File: config.mk
export PLATFORM = ihp-sg13g2
export DESIGN_NAME = clock_divider_multi
export DESIGN_NICKNAME = d
export VERILOG_FILES = /design/src/rtl/clock_divider_pkg.sv /design/src/rtl/clock_divider_channel.sv /design/src/rtl/clock_divider_multi.sv
export SDC_FILE = /design/constraint.sdc
export NUM_CORES = 1
export LEC_CHECK = 0
export BUFFER_PORTS_ARGS = -buffer_cell sg13g2_buf_2
export CORE_ASPECT_RATIO = 0.5
export CORE_MARGIN = 24
export CORE_UTILIZATION = 65
export CTS_BUF_LIST = sg13g2_buf_8 sg13g2_buf_16
export CTS_CLUSTER_SIZE = 6
export DETAILED_ROUTE_END_ITERATION = 6
export PLACE_DENSITY = 0.92
export SLEW_MARGIN = 0
export SYNTH_ARGS = -nofsm -noshare
export SYNTH_HDL_FRONTEND = slang
export SYNTH_HIERARCHICAL = 1
export SYNTH_SLANG_ARGS = --single-unit
File: constraint.sdc
create_clock -name Clock -period 5.5 [get_ports Clock]
set_input_delay 1.1 -clock Clock [delete_from_list [all_inputs] [get_ports Clock]]
set_output_delay 1.1 -clock Clock [all_outputs]
set_load 0.05 [all_outputs]
File: src/rtl/clock_divider_pkg.sv
// Shared constants and helpers for the multi-channel clock divider.
// Holds the default widths, reset half-period and the common half-period presets.
// Also holds the helper that sizes the channel index.
package clock_divider_pkg;

  localparam int CNT_W_DEF    = 32;
  localparam int RST_HALF_DEF = 50_000;

  // Half-periods in 100 MHz Clock cycles.
  localparam int HALF_1KHZ = 50_000;
  localparam int HALF_1HZ  = 50_000_000;
  localparam int HALF_SCAN = 100_000;

  function automatic int ch_width(input int n);
    return (n <= 1) ? 1 : $clog2(n);
  endfunction

endpackage

File: src/rtl/clock_divider_channel.sv
// One divider channel: half-period counter, active/pending half and registered 50% output plus tick.
// Latency: a pending half is applied at the next toggle boundary, or one cycle after acceptance if stopped.
// Backpressure: one outstanding update; pend_vld stays high until applied. SyncReq via CLKDIV_PHASE_SYNC_EN.
module clock_divider_channel
  import clock_divider_pkg::*;
#(
  parameter int                CNT_W    = CNT_W_DEF,
  parameter logic [CNT_W-1:0]  RST_HALF = CNT_W'(RST_HALF_DEF)
) (
  input  logic             Clock,
  input  logic             Reset,
  input  logic             enable,
`ifdef CLKDIV_PHASE_SYNC_EN
  input  logic             sync,
`endif
  input  logic             wr_vld,
  input  logic [CNT_W-1:0] wr_half,
  output logic             pend_vld,
  output logic             divided_clock,
  output logic             tick
);

  localparam logic [CNT_W-1:0] ONE = CNT_W'(1);

  logic [CNT_W-1:0] cnt;
  logic [CNT_W-1:0] half;
  logic [CNT_W-1:0] pend;
  // After reset, stop or sync the first boundary is a silent low half,
  // so the first rising edge lands 2*H cycles after the restart.
  logic             first_half;

  always_ff @(posedge Clock or posedge Reset) begin
    if (Reset) begin
      cnt           <= '0;
      half          <= RST_HALF;
      pend          <= '0;
      pend_vld      <= 1'b0;
      divided_clock <= 1'b0;
      tick          <= 1'b0;
      first_half    <= 1'b1;
    end else begin
`ifdef CLKDIV_PHASE_SYNC_EN
      if (sync) begin
        cnt           <= '0;
        divided_clock <= 1'b0;
        tick          <= 1'b0;
        first_half    <= 1'b1;
        if (pend_vld) begin
          half     <= pend;
          pend_vld <= 1'b0;
        end
      end else
`endif
      if (half == '0) begin
        cnt           <= '0;
        divided_clock <= 1'b0;
        tick          <= 1'b0;
        first_half    <= 1'b1;
        if (pend_vld) begin
          half     <= pend;
          pend_vld <= 1'b0;
        end
      end else if (enable) begin
        if (cnt == half - ONE) begin
          cnt        <= '0;
          first_half <= 1'b0;
          if (first_half) begin
            tick <= 1'b0;
          end else begin
            divided_clock <= ~divided_clock;
            tick          <= ~divided_clock;
          end
          if (pend_vld) begin
            half     <= pend;
            pend_vld <= 1'b0;
          end
        end else begin
          cnt  <= cnt + ONE;
          tick <= 1'b0;
        end
      end else begin
        tick <= 1'b0;
      end

      // Only accepted while pend_vld is low, so it never collides with an apply above.
      if (wr_vld) begin
        pend     <= wr_half;
        pend_vld <= 1'b1;
      end
    end
  end

endmodule

File: src/rtl/clock_divider_multi.sv
// NUM_CH run-time programmable 50% clock dividers with per-channel rising-edge tick strobes.
// Latency: first rising edge 2*H cycles after reset/restart; new half applied at the next toggle boundary.
// Backpressure: CfgReady = no update pending on CfgCh; out-of-range channels always accept and discard. Option: CLKDIV_PHASE_SYNC_EN.
module clock_divider_multi
  import clock_divider_pkg::*;
#(
  parameter int               NUM_CH   = 4,
  parameter int               CNT_W    = CNT_W_DEF,
  parameter logic [CNT_W-1:0] RST_HALF = CNT_W'(RST_HALF_DEF),
  parameter int               CH_W     = ch_width(NUM_CH)
) (
  input  logic              Clock,
  input  logic              Reset,
  input  logic              Enable,
  input  logic              CfgValid,
  input  logic [CH_W-1:0]   CfgCh,
  input  logic [CNT_W-1:0]  CfgHalf,
`ifdef CLKDIV_PHASE_SYNC_EN
  input  logic              SyncReq,
`endif
  output logic              CfgReady,
  output logic [NUM_CH-1:0] DividedClock,
  output logic [NUM_CH-1:0] Tick
);

  localparam int IDX_N = 1 << CH_W;

  logic [NUM_CH-1:0] pend_vld;
  logic [NUM_CH-1:0] wr_vld;
  logic [IDX_N-1:0]  pend_map;

  // Indices beyond NUM_CH read as never-pending so those writes are accepted and dropped.
  for (genvar i = 0; i < IDX_N; i++) begin : g_map
    if (i < NUM_CH) begin : g_in
      assign pend_map[i] = pend_vld[i];
    end else begin : g_out
      assign pend_map[i] = 1'b0;
    end
  end

  assign CfgReady = ~pend_map[CfgCh];

  for (genvar i = 0; i < NUM_CH; i++) begin : g_ch
    assign wr_vld[i] = CfgValid && CfgReady && (CfgCh == CH_W'(i));

    clock_divider_channel #(
      .CNT_W    (CNT_W),
      .RST_HALF (RST_HALF)
    ) u_ch (
      .Clock         (Clock),
      .Reset         (Reset),
      .enable        (Enable),
`ifdef CLKDIV_PHASE_SYNC_EN
      .sync          (SyncReq),
`endif
      .wr_vld        (wr_vld[i]),
      .wr_half       (CfgHalf),
      .pend_vld      (pend_vld[i]),
      .divided_clock (DividedClock[i]),
      .tick          (Tick[i])
    );
  end

endmodule

==> results.cfg, run 1 <==
[global_route]
grt_use_total_pct = 13.7
grt_pass1_wl_mm = 147
grt_pass1_vias = 18700
grt.metal2_usage_pct = 33.8
metal3_usage_pct = 20.0
gr-max-usage-layer = Metal2
grt-ovfl-total = 0
antenna_found_initial = 0
gr-usage-metal4_pct = 2.77
grt_max_degree = 17

[detailed_routing]
drtIter0Drc = 2445
drc = 0
wire_per_inst_um = 41.4
antenna_left = 0
first_pass_iters = 5
vias_per_cell = 8.40
via_count = 20000
wl_mm = 98.4

[final_layout]
diodes = 0
final_cells = 2377
syn_to_final_growth_pct = 8.98
stdcell_area_um2 = 44600
layout_commonest_cell = dfrbpq_1
nNetsFinal = 2403
drive_above_1_share_pct = 8.33
mostFrequentLayoutCells = dfrbpq_1 (400), mux2_1 (221), nor2_1 (211)

[timing]
timing.hold.ws_ns = 0.297
rsz0062_at_grt = false
min_period_ns = 3.62
tns_ns = 0
drv_fanout = 1
final_max_slew_viol_count = 0
fin_skew_ns = 0.0126
post-route-period-util_pct = 65.7
finalSetupViolCount = 0
max_slew_margin_pct = 70.1
timing.fmax_mhz = 277
hold_viol = 0
worst_slew_pin_slew_ns = 0.749

[setup_path]
critical_path_class = in2reg
crit_cells = 14
critPathSlowestCell = o21ai_1
critical_path.startpoint_type = input pin
crit_arrival_ns = 3.80
crit_required_ns = 5.69
worstPathMaxFanout = 8
crit_family = buffers and inverters
cp_common_cell = buf_1
rr_worst_depth = 13
cp.buffers_inverters = 6
end_kind = register
max_stage_delay_ns = 0.32
reg2reg_slack_ns = 2.04
path_cells = buf_2 -> buf_1 -> inv_1 -> a21oi_1 -> nand4_1 -> a221oi_1 -> and4_1 -> nand4_1 -> nor4_1 -> o21ai_1 -> buf_1 -> buf_1 -> buf_1 -> mux2_1

[job]
cap_viol_max_count = 0

[synth]
synthCells = 2264
ys_ff_latch = 400
syn_area_per_cell_um2 = 18.1
syn_nets = 2302
ys_seq_area_share_pct = 47.9
synth_warnings = 7
syn_area_um2 = 40900
synth_cell_types = 38

[clocking]
cts-root-buf = buf_16
clockBufferDepth = 3
clock_latency_ns = 0.32
cts_setup_buffers = 0
cts_buffers = 84
post_cts_resized = 0
clk_pin_slew_ns = 0.02
cts_tree = built
numClockSinks = 400
hold_buffers = 0
ctsHtreeMaxLevel = 4

[place]
place_inst = 2279
io_buffers = 46
dpl.hpwl_mm = 58.4
place.gp.congestion = 0.491
place_area_um2 = 40200

[power]
power.density_nw_per_um2 = 211
p_leak_nw = 1510
vdd_drop_max_mv = 6.95

[die]
taps = 0
start_util_pct = 66.3
io_pins = 47
coreArea_um2 = 61700
die_w_um = 403
die_h_um = 225
die_area_um2 = 90800
rows = 46

[outcome]
status = complete, but fails checks
violations = max-fanout violations

[hold_path]
hold_class = reg2reg
min_path_cells = 2
-- worst min-delay path, stage by stage, from the launching register on --
cell and delay [ns]:
dfrbpq_1 0.18, inv_1 0.03, a21oi_1 0.05
-- cell families (layout without fill, tap and decap cells) --
kind of cell    count (synthesis)  count (layout)  synth area share [%]
xor+xnor                      234             234                  8.30
mux                           225             225                  10.0
simple gates                  935             935                  22.1
buf+inv                       271             384                  6.61
flops                         400             400                  47.9
compound gates                199             199                  5.02
-- state kept, by name (all words and copies together), names as in the netlist --
signal	count
g_ch.u_ch/pend	128
g_ch.u_ch/cnt	128
g_ch.u_ch/divided_clock	4
g_ch.u_ch/pend_vld	4
g_ch.u_ch/tick	4
g_ch.u_ch/first_half	4
g_ch.u_ch/half	128
-- metal layers --
metal	share of wire, %	vias to the layer above	wire length, µm
Metal1	-	8359	-
Metal2	44	9389	43000
Metal3	40	2081	39800
Metal4	15	149	14800
Metal5	0.88	-	863
-- cell type report --
class | instances | area, µm²
Sequential cell | 400 | 19600
Fill cell | 1994 | 17100
Multi-Input combinational cell | 1593 | 18600
Timing Repair Buffer | 182 | 1400
Inverter | 104 | 566
Clock buffer | 97 | 4400
Clock inverter | 1 | 7.26
-- where the power goes --
part           switching, mW  total (mW)  internal [mW]
clock                   1.10        3.65           2.55
sequential             0.340        5.01           4.67
combinational          0.422       0.758          0.336
-- Yosys cell counts --
cell,n,area (µm²)
and3_1,35,445
nand2b_1,43,390
or4_2,3,49.0
a221oi_1,15,218
nor2_1,211,1530
nor3_1,78,708
nor4_1,59,642
mux4_1,1,38.1
buf_2,44,399
nand2_2,6,65.3
and4_1,18,261
or3_1,32,406
buf_16,7,318
or2_2,6,65.3
xor2_1,99,1440
o21ai_1,86,780
inv_1,104,566
and2_1,26,236
nor4_2,27,588
a21oi_1,44,399
and4_2,1,16.3
a22oi_1,16,174
nor2b_1,28,254
xnor2_1,135,1960
mux2_1,221,4010
buf_1,75,544
nand4_1,86,936
dfrbpq_1,400,19600
buf_4,10,145
or4_1,15,218
buf_8,31,731
a21o_1,38,483
nand2_1,141,1020
nor3_2,8,131
nand3b_1,20,254
nand3_1,76,689
mux2_2,3,59.9
or2_1,16,145
-- stage by stage --
| step | util [%] | worst slack, ns | total power [mW] |
|---|---|---|---|
| after global placement | 65.1 | 2.16 | 5.54 |
| after global routing | 72.3 | 1.87 | 9.58 |
| after detailed placement | 65.1 | 2.07 | 5.62 |
| final | 72.3 | 1.88 | 9.43 |
| after floorplan | - | 2.47 | 5.36 |
| after CTS | 72.3 | 2.06 | 9.35 |
-- path summary, 6_finish.rpt --
kind                                              start                 endpoint
worst max-delay path                             Enable    g_ch[0].u_ch/half[24]
worst min-delay path            g_ch[3].u_ch/first_half  g_ch[3].u_ch/first_half
worst max register to register     g_ch[0].u_ch/half[1]    g_ch[0].u_ch/half[24]
worst min register to register  g_ch[3].u_ch/first_half  g_ch[3].u_ch/first_half
max in group asynchronous                         Reset     g_ch[1].u_ch/cnt[29]
min in group asynchronous                         Reset  g_ch[0].u_ch/first_half
(Power assumes the default switching activity.)
==> run 2: changes to the inputs <==
ABC_AREA = 1   (was unset)
CORE_UTILIZATION = 62   (was 65)
PLACE_DENSITY = 0.89   (was 0.92)
clock period = 3.7 ns   (was 5.5 ns; I/O delays follow)
==> run 2 against run 1 <==
  * The run ends with max-fanout violations, negative setup slack unresolved
  * Count of clock-buffer cells in the layout unchanged
  * Final cell count up 24%
  * First-iteration DRC count up 24%
  * Worst setup slack worse by 2.4 ns
  * Clock skew about the same
  * Routed wire length up 19%
  * Sequential power up 41%
  * Critical path depth up 8
  * Synthesized cell count up 14%
  * Global-route usage about the same
  * Clock power up 51%
  * Sequential cell count unchanged
  * Critical path type is now reg2reg
  * Largest power group unchanged
  * Highest routed layer unchanged
==> results.cfg, run 2 <==
[die]
coreArea_um2 = 62300
io_pins = 47
die_w_um = 406
die_area_um2 = 92400
rows = 46
die_h_um = 227
start_util_pct = 64.0
taps = 0

[synth]
synthXorXnorAreaFrac_pct = 4.23
synth_top_area_share_pct = 49.2
synth_warnings = 7
syn_area_um2 = 39800
ys_seq_area_share_pct = 49.2
synth_cell_types = 31
syn_area_per_cell_um2 = 15.4
synthFlopType = dfrbpq_1
synthCells = 2584
netlist_top_cells_area = dfrbpq_1 (49%), nand2_1 (9.1%), nand2_2 (6.6%)
synthTopCellsByCount = nand2_1 (498), dfrbpq_1 (400), nand3_1 (289)
yosysTopAreaCell = dfrbpq_1
synth_most_common_cell = nand2_1
yosys.area_share.simple_pct = 33.6
ys_ff_latch = 400
syn_nets = 2622
synth_comb_area_leader = simple AND/OR/NAND/NOR gates
synth_compound_area_share_pct = 1.64
synth_mux_area_share_pct = 4.74

[timing]
drv_fanout = 1
min_period_ns = 4.24
tns_ns = -29.96
timing.fmax_mhz = 236
finalSetupViolCount = 171
hold_viol = 0
final_max_slew_viol_count = 0
fin_skew_ns = 0.0129
worst_slew_pin_slew_ns = 0.493
rsz0062_at_grt = true
max_slew_margin_pct = 80.3
final.setup.worst_slack_ns = -0.544
post-route-period-util_pct = 115

[detailed_routing]
dr_wl_metal3_mm = 44.3
top_layer_used = Metal5
via_count = 23100
first_pass_iters = 7
drtIter0Drc = 3021
wl_metal4_mm = 24.4
antenna_left = 0
vias_per_cell = 7.84
drc = 0
wl_metal2_mm = 47.0
wire_per_inst_um = 39.7
wl_mm = 117

[final_layout]
multi_input_area_um2 = 17700
reg_top3 = g_ch.u_ch/cnt x128, g_ch.u_ch/half x128, g_ch.u_ch/pend x128
diodes = 0
fillers = 2005
mostFrequentLayoutCells = nand2_1 (493), dfrbpq_1 (392), nand3_1 (289)
drive_above_1_share_pct = 18.4
syn_to_final_growth_pct = 16.3
layout_commonest_cell = nand2_1
final_util_pct = 74.4
regArea_um2 = 19600
nNetsFinal = 2970

[setup_path]
critical_path.startpoint_type = register
r2r-end = g_ch[2].u_ch/cnt[3]
r2r_start = g_ch[2].u_ch/half[1]
cp.buffers_inverters = 3
rr_worst_depth = 22
end_kind = register
cp_common_cell = nand4_1
crit_family = simple AND/OR/NAND/NOR gates
critical_path_class = reg2reg
reg2reg_slack_ns = -0.54
crit_required_ns = 3.84
path_cells = nor2_2 -> nand4_1 -> buf_2 -> nor3_2 -> nand4_1 -> buf_2 -> nor3_2 -> nand4_1 -> nor3_2 -> nand4_1 -> nor3_2 -> nand4_1 -> nor3_2 -> nand4_1 -> nor2_2 -> nand2b_2 -> nand2_2 -> buf_1 -> nand3_1 -> nor2_1 -> nor2_1 -> nor3_1
crit_arrival_ns = 4.39
critPathSlowestCell = nand3_1
max_stage_delay_ns = 0.29
worstPathMaxFanout = 5

[clocking]
clock_latency_ns = 0.33
clk_pin_slew_ns = 0.02
numClockSinks = 400
hold_buffers = 0
cts_buffers = 84
cts-root-buf = buf_16
ctsHtreeMaxLevel = 4
cts_tree = built
clockBufferDepth = 3

[global_route]
antenna_found_initial = 0
grt_pass1_wl_mm = 149
grt_use_total_pct = 13.7
grt_max_degree = 17
grt_pass1_vias = 20000
grt-ovfl-total = 0

[outcome]
status = complete, but fails checks
violations = max-fanout violations, negative setup slack

[hold_path]
worstHoldEndpoint = g_ch[3].u_ch/cnt[17]
hold_class = reg2reg
min-delay-start = g_ch[3].u_ch/cnt[17]
min_path_cells = 2

[place]
dpl.hpwl_mm = 54.0
io_buffers = 46
place.gp.congestion = 0.471

[power]
vdd_drop_max_mv = 3.61
power.density_nw_per_um2 = 293
p_leak_nw = 1470

[job]
cap_viol_max_count = 0
[run 2: cell count changes after synthesis, moves of 53 or more]
cell,change
xor2_1,-87
mux2_1,-117
nand3_1,+213
nand2_1,+357
nand2_2,+235
inv_1,+177
nor4_1,-53
[run 2: cell families (layout without fill, tap and decap cells)]
family / Yosys count / after routing
AND/OR/NAND/NOR: 1515 / 1515
flip-flops: 400 / 400
buffers and inverters: 377 / 737
XOR/XNOR: 116 / 116
multiplexers: 104 / 104
AO/OA/AOI/OAI: 72 / 72
[run 2: report_power, final]
part           internal, mW  total (mW)  switching [mW]
Clock                  3.80        5.51            1.71
Sequential             6.66        7.07           0.408
Combinational         0.386       0.975           0.588
[run 2: worst max-delay path by stage]
stage / startpoint / to / slack, ns / cells past startpoint
after global routing: g_ch[2].u_ch/half[1] / g_ch[2].u_ch/half[14] / -0.56 / 30
after floorplan: g_ch[0].u_ch/half[1] / g_ch[0].u_ch/half[1] / 0.67 / 25
after detailed placement: Enable / g_ch[2].u_ch/half[24] / -0.02 / 27
after CTS: g_ch[1].u_ch/half[1] / g_ch[1].u_ch/half[18] / 0.02 / 23
final: g_ch[2].u_ch/half[1] / g_ch[2].u_ch/cnt[3] / -0.54 / 22
after global placement: Enable / g_ch[2].u_ch/half[15] / 0.07 / 27
[run 2: final cells by class]
class	instances	share of cell area, %
Clock inverter	1	0.0157
Multi-Input combinational cell	1807	38.3
Sequential cell	400	42.3
Clock buffer	97	9.50
Timing Repair Buffer	352	6.44
Inverter	287	3.44
[run 2: layer usage]
layer	track usage (%)	vias up
Metal2	33.4	10600
Metal1	-	9324
Metal3	19.5	2934
Metal4	3.74	192
Metal5	0.147	-
[run 2: repair_timing]
action,in CTS,in global routing
setup buffers,16,107
endpoints found under the setup margin,148,234
pin swaps,15,77
resized for setup,1,89
[run 2: through the flow]
stage | area (µm²) | std cells | setup slack [ns] | total power [mW] | hold slack (ns)
2_1_floorplan | 39800 | 2584 | 0.668 | 7.50 | 0.267
3_3_place_gp | 40600 | 2724 | 0.0742 | 7.71 | 0.276
3_5_place_dp | 40600 | 2724 | -0.0204 | 7.77 | 0.280
4_1_cts | 45200 | 2838 | 0.0227 | 13.2 | 0.298
5_1_grt | 46300 | 2944 | -0.563 | 13.7 | 0.320
6_report | 46300 | 2944 | -0.544 | 13.6 | 0.311
[run 2: worst register-to-register path: stages (launching register included)]
cell	delay (ns)
dfrbpq_2	0.23
nor2_2	0.13
nand4_1	0.17
buf_2	0.14
nor3_2	0.10
nand4_1	0.14
buf_2	0.13
nor3_2	0.19
nand4_1	0.26
nor3_2	0.22
nand4_1	0.21
nor3_2	0.16
nand4_1	0.17
nor3_2	0.16
nand4_1	0.22
nor2_2	0.13
nand2b_2	0.14
nand2_2	0.09
buf_1	0.26
nand3_1	0.29
nor2_1	0.22
nor2_1	0.11
nor3_1	0.22
==> run 3: changes to the inputs <==
SYNTH_HIERARCHICAL = unset   (was 1)
==> run 3 against run 2 <==
  * The run still ends with max-fanout violations, negative setup slack unresolved
  * Core utilization fell by 2.6 points
  * Die area down 0.27%
  * Worst setup slack improved by 0.48 ns
  * Power fell by 1.4%
  * First-iteration DRC count down 19%
  * Sequential cell count is the same
  * Clock skew shrank 0.0031 ns
  * Synthesized cell count grew 6.6%
  * Routed wire length decreased by 19%
  * Cell area shrank 3.6%
  * Count of clock-buffer cells in the layout unchanged
  * Highest routed layer unchanged
==> results.cfg, run 3 <==
[outcome]
status = complete, but fails checks
violations = max-fanout violations, negative setup slack

[power]
p_leak_nw = 1500
vdd_drop_max_mv = 11.2
power.density_nw_per_um2 = 300

[synth]
synth_cell_types = 32
synth_warnings = 1
yosysTopAreaCell = dfrbpq_1
ys_seq_area_share_pct = 49.3
netlist_top_cells_area = dfrbpq_1 (49%), nand2_1 (13%), nand3_1 (6.1%)
syn_area_per_cell_um2 = 14.4
synth_top_area_share_pct = 49.3
synthTopCellsByCount = nand2_1 (709), dfrbpq_1 (400), inv_1 (308)
syn_nets = 2792
synthFlopType = dfrbpq_1
ys_ff_latch = 400
synth_most_common_cell = nand2_1
synthCells = 2754
syn_area_um2 = 39700

[final_layout]
regArea_um2 = 19600
final_cells = 2990
multi_input_area_um2 = 16400
syn_to_final_growth_pct = 12.4
reg_top3 = g_ch.u_ch.cnt x128, g_ch.u_ch.half x128, g_ch.u_ch.pend x128
layout_commonest_cell = nand2_1
diodes = 0
nNetsFinal = 3016
drive_above_1_share_pct = 10.9
mostFrequentLayoutCells = nand2_1 (707), dfrbpq_1 (398), inv_1 (306)
fillers = 2282

[clocking]
cts_buffers = 84
hold_buffers = 0
ctsHtreeMaxLevel = 4
cts_tree = built
clockBufferDepth = 3
clk_pin_slew_ns = 0.02
numClockSinks = 400
cts-root-buf = buf_16
clock_latency_ns = 0.32

[die]
die_h_um = 227
die_area_um2 = 92100
io_pins = 47
die_w_um = 406
start_util_pct = 63.9
coreArea_um2 = 62200
rows = 46
taps = 0

[global_route]
antenna_found_initial = 0
grt-ovfl-total = 0
grt_pass1_vias = 18900
grt_pass1_wl_mm = 129
grt_max_degree = 17
grt_use_total_pct = 11.6

[timing]
timing.fmax_mhz = 266
final_max_slew_viol_count = 0
post-route-period-util_pct = 102
fin_skew_ns = 0.00982
finalSetupViolCount = 3
max_slew_margin_pct = 82.8
final.setup.worst_slack_ns = -0.0635
hold_viol = 0
rsz0062_at_grt = true
drv_fanout = 1
timing.hold.ws_ns = 0.287
min_period_ns = 3.76
worst_slew_pin_slew_ns = 0.432

[setup_path]
critical_path_class = reg2reg
crit_arrival_ns = 3.96
critical_path.startpoint_type = register
reg2reg_slack_ns = -0.06
critPathSlowestCell = nand4_1
max_stage_delay_ns = 0.25
crit_required_ns = 3.90
end_kind = register
worstPathMaxFanout = 7

[hold_path]
hold_class = reg2reg

[detailed_routing]
antenna_left = 0
wire_per_inst_um = 31.8
drc = 0
vias_per_cell = 7.15
via_count = 21400
drtIter0Drc = 2433
wl_mm = 95.1
first_pass_iters = 5

[place]
place.gp.congestion = 0.470
dpl.hpwl_mm = 53.4
place_inst = 2825
io_buffers = 46

[job]
cap_viol_max_count = 0
==> run 3: cell count changes after synthesis, moves of 9 or more <==
cell | before | now
nor3_1 | 121 | 136
nor3_2 | 32 | 23
buf_4 | 6 | 30
nand3_1 | 289 | 265
nand2_1 | 498 | 709
inv_1 | 281 | 308
nor2_1 | 183 | 225
nand2b_1 | 25 | 13
nand2_2 | 241 | 76
a21oi_1 | 35 | 26
mux2_1 | 104 | 0
o21ai_1 | 37 | 142
buf_1 | 42 | 94
==> run 3: repair_timing <==
item                                    in CTS  in global routing
setup buffers                                9                 58
cloned                                       0                  0
gates resized for setup                      1                 31
pin swaps                                   10                 42
endpoints found under the setup margin     135                266
==> run 3: worst paths after layout <==
path / start / end / depth (start not counted)
min reg2reg: g_ch[0].u_ch.first_half / g_ch[0].u_ch.tick / 2
min in group asynchronous: Reset / g_ch[3].u_ch.cnt[23] / 3
min: g_ch[0].u_ch.first_half / g_ch[0].u_ch.tick / 2
max reg2reg: g_ch[1].u_ch.half[1] / g_ch[1].u_ch.half[19] / 26
max: g_ch[1].u_ch.half[1] / g_ch[1].u_ch.half[19] / 26
max in group asynchronous: Reset / g_ch[2].u_ch.pend[3] / 6
==> run 3: cell families after synthesis <==
| logic type | count (synthesis) | synth area share, % |
|---|---|---|
| AOI/OAI and AO/OA | 172 | 3.96 |
| xor gates and xnor gates | 120 | 4.39 |
| buffers and inverters | 491 | 9.39 |
| DFF | 400 | 49.3 |
| and+or+nand+nor | 1571 | 32.9 |
==> run 3: cell type report <==
type / count / share of cell area [%]
sequential: 400 / 43.9
multi-input combinational: 1863 / 36.8
clock buffer: 97 / 9.86
timing repair buffer: 314 / 5.52
inverter: 315 / 3.91
clock inverter: 1 / 0.0163
==> run 3: worst max-delay path: cells and delay by family, from the launching register on <==
family / cells / cell delay, ns
simple gates: 20 / 2.70
buf+inv: 5 / 0.56
flops: 1 / 0.22
xor+xnor: 1 / 0.13
==> run 3: report_power, final <==
part,internal [mW],switching [mW],total [mW]
Sequential,6.64,0.344,6.98
Clock,3.80,1.67,5.47
Combinational,0.312,0.612,0.924
==> run 3: per-layer routing <==
metal / global-route usage, % / vias up / routed length [µm]
Metal5: 0 / - / 678
Metal1: - / 9454 / -
Metal3: 16.9 / 1979 / 36800
Metal2: 29.6 / 9873 / 43400
Metal4: 1.29 / 63 / 14200
==> run 3: through the flow <==
step / setup slack (ns) / TNS, ns / util [%] / area (µm²) / power, mW
5_1_grt: -0.249 / -15.14 / 71.8 / 44600 / 13.6
4_1_cts: 0.0160 / 0 / 70.9 / 44100 / 13.1
2_1_floorplan: 0.707 / 0 / - / 39700 / 7.47
3_5_place_dp: 0.0230 / 0 / 63.7 / 39600 / 7.73
3_3_place_gp: 0.234 / 0 / 63.7 / 39600 / 7.67
6_report: -0.0635 / -0.0847 / 71.8 / 44600 / 13.4
